**src/rtl/hazard_fwd_ctrl_pkg.sv**
```systemverilog
// Shared encodings for the hazard/forwarding controller: forward-select codes,
// Tuse/Tnew values, md start kinds and the shadow slot record.
package hazard_fwd_ctrl_pkg;

  localparam logic [2:0] FW_RF   = 3'd0;
  localparam logic [2:0] FW_OWN  = 3'd0;
  localparam logic [2:0] FW_W    = 3'd1;
  localparam logic [2:0] FW_M    = 3'd2;
  localparam logic [2:0] FW_PCA8 = 3'd3;

  localparam logic [1:0] TUSE_D    = 2'd0;
  localparam logic [1:0] TUSE_E    = 2'd1;
  localparam logic [1:0] TUSE_M    = 2'd2;
  localparam logic [1:0] TUSE_NONE = 2'd3;

  localparam logic [1:0] TNEW_LINK = 2'd0;
  localparam logic [1:0] TNEW_ALU  = 2'd1;
  localparam logic [1:0] TNEW_LOAD = 2'd2;

  typedef enum logic [1:0] {
    MD_NONE = 2'b00,
    MD_MULT = 2'b01,
    MD_DIV  = 2'b10
  } mdStart_e;

  typedef struct packed {
    logic       valid;
    logic [4:0] dst;
    logic [1:0] tnew;
    logic       link;
  } slot_t;

  // One stage of ageing: the result is one cycle closer, never below zero.
  function automatic logic [1:0] tnewAge(input logic [1:0] tnew);
    return (tnew == 2'd0) ? 2'd0 : tnew - 2'd1;
  endfunction

endpackage

```
**src/rtl/hazard_fwd_ctrl_slot.sv**
```systemverilog
// One shadow pipeline slot: registers {valid, dst, tnew, link}, optionally ages
// tnew on load, and matches a set of source addresses against its destination.
module hazard_stage_slot
  import hazard_fwd_ctrl_pkg::*;
#(
  parameter int N_MATCH  = 2,
  parameter bit AGE_TNEW = 1'b0
) (
  input  logic                    clk,
  input  logic                    reset,
  input  slot_t                   slotNext,
  output slot_t                   slotQ,
  input  logic [N_MATCH-1:0][4:0] matchAddr,
  output logic [N_MATCH-1:0]      matchHit
);

  slot_t slotLoad;

  always_comb begin
    slotLoad = slotNext;
    if (AGE_TNEW) slotLoad.tnew = tnewAge(slotNext.tnew);
  end

  always_ff @(posedge clk) begin
    if (reset) slotQ <= '0;
    else       slotQ <= slotLoad;
  end

  // Register 0 never produces a hazard, so a zero address or zero dst never hits.
  always_comb begin
    matchHit = '0;
    for (int i = 0; i < N_MATCH; i++)
      matchHit[i] = (matchAddr[i] != 5'd0) && slotQ.valid && (slotQ.dst == matchAddr[i]);
  end

endmodule

```
**src/rtl/hazard_fwd_ctrl.sv**
```systemverilog
// Hazard/forwarding controller: shadow E/M/W destination state drives the D-stage
// stall, the compare/ALU/store forwarding selects and the mult/div interlock.
module hazard_fwd_ctrl
  import hazard_fwd_ctrl_pkg::*;
#(
  parameter int MULT_CYCLES = 5,
  parameter int DIV_CYCLES  = 10
) (
  input  logic       clk,
  input  logic       reset,
  input  logic [4:0] d_rs,
  input  logic [4:0] d_rt,
  input  logic [1:0] d_tuse_rs,
  input  logic [1:0] d_tuse_rt,
  input  logic [4:0] d_dst,
  input  logic [1:0] d_tnew,
  input  logic       d_link,
  input  logic [1:0] d_md_start,
  input  logic       d_md_use,
  output logic       stall,
  output logic [2:0] fw_cmp_rs,
  output logic [2:0] fw_cmp_rt,
  output logic [2:0] fw_alu_rs,
  output logic [2:0] fw_alu_rt,
  output logic [2:0] fw_dm_rt,
  output logic       md_busy
);

  slot_t      eNext, eSlot, mSlot, wSlot;
  logic [4:0] eRs, eRt, mRt;
  mdStart_e   eMd;
  logic [3:0] mdCnt;
  logic [1:0] eHit;   // d_rs, d_rt
  logic [3:0] mHit;   // d_rs, d_rt, eRs, eRt
  logic [4:0] wHit;   // d_rs, d_rt, eRs, eRt, mRt
  logic       mReady;
  logic       mdAccept;
  logic       wSlotUnused;

  assign eNext = stall ? '0 : {1'b1, d_dst, d_tnew, d_link};

  hazard_stage_slot #(.N_MATCH(2), .AGE_TNEW(1'b0)) uSlotE (
    .clk(clk), .reset(reset), .slotNext(eNext), .slotQ(eSlot),
    .matchAddr({d_rt, d_rs}), .matchHit(eHit)
  );

  hazard_stage_slot #(.N_MATCH(4), .AGE_TNEW(1'b1)) uSlotM (
    .clk(clk), .reset(reset), .slotNext(eSlot), .slotQ(mSlot),
    .matchAddr({eRt, eRs, d_rt, d_rs}), .matchHit(mHit)
  );

  hazard_stage_slot #(.N_MATCH(5), .AGE_TNEW(1'b0)) uSlotW (
    .clk(clk), .reset(reset), .slotNext(mSlot), .slotQ(wSlot),
    .matchAddr({mRt, eRt, eRs, d_rt, d_rs}), .matchHit(wHit)
  );

  // W only matters through its match outputs.
  assign wSlotUnused = ^wSlot;

  assign mdAccept = !stall && (d_md_start != MD_NONE);

  always_ff @(posedge clk) begin
    if (reset) begin
      eRs   <= '0;
      eRt   <= '0;
      mRt   <= '0;
      eMd   <= MD_NONE;
      mdCnt <= '0;
    end else begin
      eRs <= stall ? 5'd0 : d_rs;
      eRt <= stall ? 5'd0 : d_rt;
      eMd <= stall ? MD_NONE : mdStart_e'(d_md_start);
      mRt <= eRt;
      if (mdAccept)
        mdCnt <= (d_md_start == MD_DIV) ? 4'(DIV_CYCLES) : 4'(MULT_CYCLES);
      else if (mdCnt != 4'd0)
        mdCnt <= mdCnt - 4'd1;
    end
  end

  assign md_busy = (mdCnt != 4'd0) || (eSlot.valid && (eMd != MD_NONE));
  assign mReady  = (mSlot.tnew == 2'd0);

  // A link in E carries tnew 0, so it can never exceed any Tuse.
  always_comb begin
    stall = 1'b0;
    if (eHit[0] && (eSlot.tnew > d_tuse_rs)) stall = 1'b1;
    if (mHit[0] && (mSlot.tnew > d_tuse_rs)) stall = 1'b1;
    if (eHit[1] && (eSlot.tnew > d_tuse_rt)) stall = 1'b1;
    if (mHit[1] && (mSlot.tnew > d_tuse_rt)) stall = 1'b1;
    if (d_md_use && md_busy)                 stall = 1'b1;
  end

  always_comb begin
    fw_cmp_rs = FW_RF;
    fw_cmp_rt = FW_RF;
    fw_alu_rs = FW_OWN;
    fw_alu_rt = FW_OWN;
    fw_dm_rt  = FW_OWN;

    if (eHit[0] && eSlot.link)  fw_cmp_rs = FW_PCA8;
    else if (mHit[0] && mReady) fw_cmp_rs = FW_M;
    else if (wHit[0])           fw_cmp_rs = FW_W;

    if (eHit[1] && eSlot.link)  fw_cmp_rt = FW_PCA8;
    else if (mHit[1] && mReady) fw_cmp_rt = FW_M;
    else if (wHit[1])           fw_cmp_rt = FW_W;

    if (mHit[2] && mReady)      fw_alu_rs = FW_M;
    else if (wHit[2])           fw_alu_rs = FW_W;

    if (mHit[3] && mReady)      fw_alu_rt = FW_M;
    else if (wHit[3])           fw_alu_rt = FW_W;

    if (wHit[4])                fw_dm_rt  = FW_W;
  end

endmodule

```
**config.mk**
```make
export PLATFORM = ihp-sg13g2
export DESIGN_NAME = hazard_fwd_ctrl
export DESIGN_NICKNAME = d
export VERILOG_FILES = /design/src/rtl/hazard_fwd_ctrl_pkg.sv /design/src/rtl/hazard_fwd_ctrl_slot.sv /design/src/rtl/hazard_fwd_ctrl.sv
export SDC_FILE = /design/constraint.sdc
export NUM_CORES = 1
export LEC_CHECK = 0
export ABC_CLOCK_PERIOD_IN_PS = 1500
export BUFFER_PORTS_ARGS = -buffer_cell sg13g2_buf_4
export CORE_MARGIN = 24
export CORE_UTILIZATION = 35
export CTS_CLUSTER_DIAMETER = 50
export DETAILED_ROUTE_END_ITERATION = 8
export GPL_TIMING_DRIVEN = 0
export PLACE_DENSITY_LB_ADDON = 0.2
export SLEW_MARGIN = 25
export SYNTH_ARGS = -nofsm -noshare
export SYNTH_HDL_FRONTEND = slang
export SYNTH_SLANG_ARGS = --single-unit
```
**constraint.sdc**
```tcl
create_clock -name clk -period 1.5 [get_ports clk]
set_input_delay 0.075 -clock clk [delete_from_list [all_inputs] [get_ports clk]]
set_output_delay 0.075 -clock clk [all_outputs]
set_load 0.1 [all_outputs]
```
=== Yosys cells after proc, flatten, opt, wreduce, memory -nomap -nowiden ===
Cells that the tools add are included.

* Output and inout bits: 17
* Input port bits: 27
* Word-level logic and storage cells: 102
* Register bits: 44

* Reduce and logical (&&, ||, !) cells: 50
* $add $sub $neg: 2
* Equality and inequality tests: 12
* Mux-type cells: 20
* Magnitude comparators: 4

{| class="wikitable"
|+ Operators with widths
! kind !! count
|-
| equality test 5 bit || 11
|-
| logical AND 1 bit || 35
|-
| nonzero test 5 bit || 5
|-
| two-way mux 2 bit || 6
|-
| two-way mux 4 bit || 3
|-
| two-way mux 1 bit || 10
|-
| two-way mux 9 bit || 1
|-
| > comparator 2 bit || 4
|-
| nonzero test 2 bit || 3
|-
| logical NOT 2 bit || 2
|-
| nonzero test 4 bit || 1
|-
| OR reduction 2 bit || 2
|-
| subtractor 4 x 1 -> 4 bit, second input constant || 1
|-
| equality test 2 bit, second input constant || 1
|-
| subtractor 2 x 1 -> 2 bit, second input constant || 1
|-
| logical NOT 1 bit || 1
|-
| logical OR 1 bit || 1
|}

=== Logic depth before layout (Yosys ltp) ===
Gate-level depths: netlist (run 1).

* Word-level depth: 12
* Mapped depth: 8
* Gate-level depth less buffers: 6

=== Modules after synthesis ===
Synthesis (run 1) repeated with hierarchy kept, for this count alone.

* Cell total of the unflattened synthesis: 292
* Area, all modules: 5,025.7 um^2

{| class="wikitable"
|+ Modules (own cells, without submodules)
! module !! times used !! area an instance (um^2) !! cells an instance
|-
| hazard_fwd_ctrl || 1 || 1,933.9 || 118
|-
| hazard_stage_slot (uSlotW) || 1 || 1,271.9 || 75
|-
| hazard_stage_slot (uSlotM) || 1 || 1,039.7 || 60
|-
| hazard_stage_slot (uSlotE) || 1 || 780.2 || 39
|}

=== Least setup slack after synthesis (run 1) ===
No wires, ideal clock.

* Kind: register to output
* From: register uSlotM.slotQ[7] (netlist name)
* To: output fw_alu_rs[0]
* Setup slack: -816 ps
* Cell stages (with the launch flop): 5
* Buffers on the path: 0
* Arrival: 2,241 ps
* Cell sequence: dfrbpq_1 -> xnor2_1 -> nand4_1 -> nor3_1 -> nor4_1

* Word-level cells in the longest chain between the ends: 4

{| class="wikitable"
|+ Ends and longest elaborated chain
! item !! RTL line !! RTL
|-
| start: declaration || hazard_fwd_ctrl_slot.sv:12 || <nowiki>output slot_t slotQ,</nowiki>
|-
| start signal: assignment || hazard_fwd_ctrl_slot.sv:26 || <nowiki>else slotQ <= slotLoad;</nowiki>
|-
| equality test 5 bit || hazard_fwd_ctrl_slot.sv:33 || <nowiki>matchHit[i] = (matchAddr[i] != 5'd0) && slotQ.valid && (slotQ.dst == matchAddr[i]);</nowiki>
|-
| logical AND 1 bit || hazard_fwd_ctrl_slot.sv:33 ||
|-
| logical AND 1 bit || hazard_fwd_ctrl.sv:109 || <nowiki>if (mHit[2] && mReady) fw_alu_rs = FW_M;</nowiki>
|-
| two-way mux 2 bit || hazard_fwd_ctrl.sv:109 ||
|-
| end: declaration || hazard_fwd_ctrl.sv:23 || <nowiki>output logic [2:0] fw_alu_rs,</nowiki>
|}

No other way between the ends.

=== Final worst setup path (run 1) ===
* From: register uSlotM.slotQ[7] (netlist name)
* To: output stall

* Word-level cells in the longest chain between the ends: 7
* Elaborated cells on any way between the ends: 10
* Those cells by class: eq/ne: 2; mux: 4; reduce/logical: 4

{| class="wikitable"
|+ Ends and longest elaborated chain
! item !! RTL line !! RTL
|-
| equality test 5 bit || hazard_fwd_ctrl_slot.sv:33 ||
|-
| logical AND 1 bit || hazard_fwd_ctrl_slot.sv:33 ||
|-
| logical AND 1 bit || hazard_fwd_ctrl.sv:88 || <nowiki>if (mHit[0] && (mSlot.tnew > d_tuse_rs)) stall = 1'b1;</nowiki>
|-
| two-way mux 1 bit || hazard_fwd_ctrl.sv:88 ||
|-
| two-way mux 1 bit || hazard_fwd_ctrl.sv:89 || <nowiki>if (eHit[1] && (eSlot.tnew > d_tuse_rt)) stall = 1'b1;</nowiki>
|-
| two-way mux 1 bit (*) || hazard_fwd_ctrl.sv:90 || <nowiki>if (mHit[1] && (mSlot.tnew > d_tuse_rt)) stall = 1'b1;</nowiki>
|-
| two-way mux 1 bit (*) || hazard_fwd_ctrl.sv:91 || <nowiki>if (d_md_use && md_busy) stall = 1'b1;</nowiki>
|-
| end: declaration || hazard_fwd_ctrl.sv:20 || <nowiki>output logic stall,</nowiki>
|}

Every way passes the cells marked *; elsewhere a longest branch is shown, timed or not.

==> results.sh, run 1 <==
export IMPL_die_area_sq_um=25900
export IMPL_cts_tree="built"
export IMPL_wirelength_microns=9070
export IMPL_ys_seq_area_share_pct=48.2
export IMPL_netlist_top_cells_count="dfrbpq_1 (44), xnor2_1 (29), and2_1 (23), xor2_1 (21), nor2b_1 (19)"
export IMPL_area_growth_pct=36.4
export IMPL_required_ps=1420
export IMPL_drc=0
export IMPL_fillerInstances=738
export IMPL_synth_seq_cells=44
export IMPL_power_uw=2890
export IMPL_port_buffers=37
export IMPL_yosysWarningCount=1
export IMPL_antenna_found_initial=0
export IMPL_p_leak_uw=0.425
export IMPL_min_delay_start="d_rt[0]"
export IMPL_drt_iter0_markers=122
export IMPL_vias=1939
export IMPL_nets=409
export IMPL_syn_area_sq_um=4470
export IMPL_yosysUniqueCellTypes=30
export IMPL_worstPathMaxFanout=3
export IMPL_critPathCaptureType="output port"
export IMPL_synthFlopType="dfrbpq_1"
export IMPL_rrSetupSlack_ps=130
export IMPL_r2r_start="uSlotM.slotQ[6]"
export IMPL_h_tree_depth=3
export IMPL_dr_pass1_iters=4
export IMPL_drive_gt1_share_pct=21.2
export IMPL_first_global_vias=2030
export IMPL_cpPeakStageDelay_ps=220
export IMPL_crit_chain="buf_2 -> a221oi_1 -> and4_1 -> a221oi_1 -> buf_2 -> and2_2 -> inv_4 -> buf_16"
export IMPL_start_util_pct=36.2
export IMPL_design_area_sq_um=6100
export IMPL_cts_sinks=44
export IMPL_startpoint="uSlotM.slotQ[7]"
export IMPL_synthesis_instances=253
export IMPL_yosysMostFrequentCell="dfrbpq_1"
export IMPL_seqCellArea_sq_um=2170
export IMPL_swShare_pct=21.7
export IMPL_pwr_share_clk_pct=17.9
export IMPL_multi_input_area_sq_um=2120
export IMPL_n_tap_cell=0
export IMPL_rsz0062_at_grt="true"
export IMPL_diodes=0
export IMPL_grt_first_pass_wirelength_microns=13800
export IMPL_min_path_type="input pin to register"
export IMPL_final_max_slew_viol_count=0
export IMPL_hold_ws_ps=19.6
export IMPL_fp_dieW_microns=161
export IMPL_wl_per_cell_microns=23.4
export IMPL_synth_area_per_cell_sq_um=17.7
export IMPL_finalSetupViolCount=0
export IMPL_status="complete, no violations"
export IMPL_worstSkewPairLatency_ps=230
export IMPL_fmax_mhz=702
export IMPL_path_class="register to output port"
export IMPL_worst_setup_path_start_kind="register"
export IMPL_seq_power_share_pct=61.4
export IMPL_drv_fanout=0
export IMPL_timing_final_crit_share_pct=94.9
export IMPL_cts_buffers=9
export IMPL_internal_power_uw=2260
export IMPL_dpl_hpwl_microns=7020
export IMPL_cts_root_buffer="buf_4"
export IMPL_crit_arrival_ps=1350
export IMPL_skew_ps=6.44
export IMPL_clock_path_buffers=2
export IMPL_power_frac_comb_pct=20.7
export IMPL_hold_violations=0
export IMPL_antenna_left=0
export IMPL_grt_max_degree=9
export IMPL_max_slew_margin_pct=89.8
export IMPL_yosysTopAreaCell="dfrbpq_1"
export IMPL_placed_area_sq_um=5450
export IMPL_core_sq_um=12400
export IMPL_stdcell_count=387
export IMPL_row_count=29
export IMPL_num_io_pins=44
export IMPL_overflow=0
export IMPL_power_switching_uw=628
export IMPL_die_y_microns=161
export IMPL_place_congestion=0.506
export IMPL_clkSlewWorstSetupHoldPaths_ps=40
export IMPL_placed_cells=342
export IMPL_p_per_area_nw_per_um2=474
export IMPL_cap_violations=0
export IMPL_netlist_area_leader_share_pct=48.2
export IMPL_synthTopCellsByArea="dfrbpq_1 (48%), xnor2_1 (9.4%), xor2_1 (6.8%)"
export IMPL_min_period_ps=1420
export IMPL_worstMarginPinSlew_ps=257
export IMPL_crit_slowest_cell="and4_1"
export IMPL_viasPerCell=5.01
export IMPL_finalSetupTns_ps=0
export IMPL_grtUsageTotal_pct=4.89
export IMPL_ir_drop_uv=3960
==> cell usage in the layout, fill, tap and decap left out, types with 6 or more instances in the layout <==
cell           count
dlygate4sd3_1     15
inv_1             16
nor4_2             6
nor4_1             7
a21oi_1            6
xnor2_1           29
buf_4             44
nand2_1           10
and2_1            22
nand2b_1           8
xor2_1            21
tielo              6
dfrbpq_1          34
dfrbpq_2          10
nor2b_1           18
nand4_1            7
tiehi             44
buf_1             24
a221oi_1           6
==> power by group through the flow <==
stage,clock network (uW),registers [uW],logic (uW)
floorplan,0,1770,394
global placement,0,1790,513
detailed placement,0,1790,525
CTS,539,1770,564
global route,588,1780,649
finish,518,1770,598
==> layout make-up <==
type / count / share of cell area, %
timing repair buffer: 71 / 16.6
buffer: 11 / 2.83
inverter: 13 / 1.25
sequential: 44 / 35.7
clock buffer: 12 / 2.50
multi-input combinational: 182 / 34.8
clock inverter: 4 / 0.357
tie: 50 / 5.95
==> per-layer routing <==
layer   vias to the layer above  global-route usage [%]  routed length [microns]
Metal1                     1100                       -                        -
Metal2                      808                    12.3                     5000
Metal3                       31                    7.62                     3790
Metal4                        0                   0.243                      277
Metal5                        -                       0                        0
==> cells by family after synthesis <==
family	count (synthesis)	share of synthesized area (%)
AO/OA/AOI/OAI	21	5.23
XOR/XNOR	50	16.2
buffers and inverters	25	5.60
flip-flops	44	48.2
other	2	0.325
AND/OR/NAND/NOR	111	24.4
==> through the flow <==
| step | setup WS (ps) | utilization (%) |
|---|---|---|
| 2_1_floorplan | -21.7 | - |
| 3_5_place_dp | -238 | 44.0 |
| 5_1_grt | -45.2 | 49.3 |
| 3_3_place_gp | 4.70 | 43.8 |
| 6_report | 76.4 | 49.3 |
| 4_1_cts | 2.01 | 47.7 |
==> what timing repair did <==
action	4_1_cts	5_1_grt
setup buffers	10	5
hold buffers	10	5
resized for setup	7	17
pin swaps	2	7
endpoints found under the setup margin	18	21
endpoints found under the hold margin	10	5
==> final timing paths <==
| check | end | cells after the start |
|---|---|---|
| setup / recovery | stall | 8 |
| hold / removal | eRt[0] | 2 |
| setup reg to reg | eRs[2] | 10 |
| hold reg to reg | uSlotM.slotQ[2] | 1 |
==> state kept, by name, summed over array words and instances, names as in the netlist <==
| register | cells |
|---|---|
| uSlotM.slotQ | 8 |
| eRs | 5 |
| eMd | 2 |
| uSlotE.slotQ | 9 |
| mdCnt | 4 |
| mRt | 5 |
| uSlotW.slotQ | 6 |
| eRt | 5 |
==> worst max-delay path, delay by kind of cell (launching register included) <==
family | cells | cell delay, ps
flip-flops | 1 | 200
AND/OR/NAND/NOR | 2 | 320
AO/OA/AOI/OAI | 2 | 290
buffers and inverters | 4 | 320
Power figures use the tool's default switching activity.
==> run 2, diff against run 1 <==
Settings changed: ABC_CLOCK_PERIOD_IN_PS 1500 to 1800, CTS_CLUSTER_DIAMETER 50 to 100.
Clock period 1.5 ns to 1.8 ns, I/O delays scaled along.
==> results.sh, run 2 (same netlist as run 1, synthesis figures left out) <==
export IMPL_overflow=0
export IMPL_grtUsageTotal_pct=4.75
export IMPL_die_area_sq_um=25900
export IMPL_worst_slack_ps=129
export IMPL_ir_drop_uv=4540
export IMPL_path_class="register to output port"
export IMPL_num_io_pins=44
export IMPL_worstPathMaxFanout=6
export IMPL_required_ps=1710
export IMPL_largest_reg_flops=9
export IMPL_min_period_ps=1670
export IMPL_cap_violations=0
export IMPL_min_path_type="input pin to register"
export IMPL_post_place_ws_ps=22.9
export IMPL_cts_resized=0
export IMPL_drc=0
export IMPL_max_slew_margin_pct=88.2
export IMPL_n_tap_cell=0
export IMPL_fmax_mhz=598
export IMPL_p_per_area_nw_per_um2=404
export IMPL_grt_first_pass_wirelength_microns=13400
export IMPL_wl_per_cell_microns=23.7
export IMPL_rrSetupSlack_ps=170
export IMPL_die_y_microns=161
export IMPL_status="complete, no violations"
export IMPL_rsz0062_at_grt="false"
export IMPL_crit_arrival_ps=1580
export IMPL_drv_fanout=0
export IMPL_worstSkewPairLatency_ps=230
export IMPL_antenna_left=0
export IMPL_clock_path_buffers=2
export IMPL_final_max_slew_viol_count=0
export IMPL_port_buffers=37
export IMPL_final_cell_mix="buf_4 (46), dfrbpq_1 (44), tiehi (44)"
export IMPL_area_growth_pct=28.4
export IMPL_cts_sinks=44
export IMPL_viasPerCell=5.27
export IMPL_wirelength_microns=8700
export IMPL_dr_pass1_iters=4
export IMPL_worstMarginPinSlew_ps=296
export IMPL_timing_final_crit_share_pct=92.9
export IMPL_h_tree_depth=3
export IMPL_utilization_pct=46.4
export IMPL_hold_violations=0
export IMPL_skew_ps=3.26
export IMPL_place_congestion=0.499
export IMPL_finalSetupViolCount=0
export IMPL_core_sq_um=12400
export IMPL_nets=392
export IMPL_p_leak_uw=0.442
export IMPL_clkSlewWorstSetupHoldPaths_ps=40
export IMPL_placed_area_sq_um=5410
export IMPL_grt_max_degree=9
export IMPL_fp_dieW_microns=161
export IMPL_worst_setup_path_start_kind="register"
export IMPL_first_global_vias=1998
export IMPL_cts_tree="built"
export IMPL_cts_root_buffer="buf_4"
export IMPL_vias=1933
export IMPL_drt_iter0_markers=58
export IMPL_regMostFlops="uSlotE.slotQ"
export IMPL_critPathCaptureType="output port"
export IMPL_final_common_cell="buf_4"
export IMPL_start_util_pct=36.2
export IMPL_dpl_hpwl_microns=6920
export IMPL_design_area_sq_um=5740
export IMPL_drive_gt1_share_pct=15.5
export IMPL_reg_largest_list="uSlotE.slotQ x9, uSlotM.slotQ x8, uSlotW.slotQ x6"
export IMPL_diodes=0
export IMPL_row_count=29
export IMPL_antenna_found_initial=0
export IMPL_cts_buffers=9
run 2: cell count changes in the layout (fill, tap and decap cells not counted), sizes merged:
cell | before | now
buf | 79 | 64
dlygate4sd3 | 15 | 10
run 2: report_power, final:
part           total (uW)  internal [uW]  switching [uW]
registers            1480           1420            54.5
logic                 444            211             233
clock network         403            190             212
run 2: what timing repair did:
item | in CTS | in global routing
endpoints found under the hold margin | 9 | 1
hold buffers | 9 | 1
endpoints found under the setup margin | 0 | 17
setup buffers | 0 | 2
run 2: path summary, 6_finish.rpt:
| path | startpoint | to | cells past startpoint |
|---|---|---|---|
| worst max-delay path | uSlotM.slotQ[7] | stall | 8 |
| worst min-delay path | d_rt[4] | eRt[4] | 2 |
| worst max register to register | uSlotM.slotQ[7] | eRs[4] | 9 |
| worst min register to register | uSlotE.slotQ[2] | uSlotM.slotQ[2] | 1 |
run 2: cell type report:
type                    instances  area, sq um
fillers                       749         6620
flip-flops and latches         44         2160
multi-input cells             182         2080
repair buffers                 53          744
tie cells                      50          363
plain buffers                  12          180
clock buffers                   9          131
inverters                      13         70.8
clock inverters                 4         21.8
run 2: through the flow:
step	cells	total power, uW	hold WS, ps	TNS, ps
2_1_floorplan	301	1790	176	-278
3_3_place_gp	338	1910	240	0
3_5_place_dp	342	1920	240	0
4_1_cts	364	2330	7.13	0
5_1_grt	367	2420	4.46	0
6_report	367	2320	30.5	0
run 2: worst max-delay path: stages (launching register included):
cell and delay, ps:
dfrbpq_1 290, xnor2_1 130, and4_2 200, and4_1 220
a221oi_1 120, buf_1 100, and2_1 90, inv_1 40
buf_4 160
run 2: per-layer routing:
metal	GRT usage [%]	wire (microns)	part of all wire, %	up-vias
Metal3	7.93	3890	45	30
Metal4	0	122	1.4	0
Metal2	11.4	4690	54	841
Metal5	0	0	0	-
Metal1	-	-	-	1062
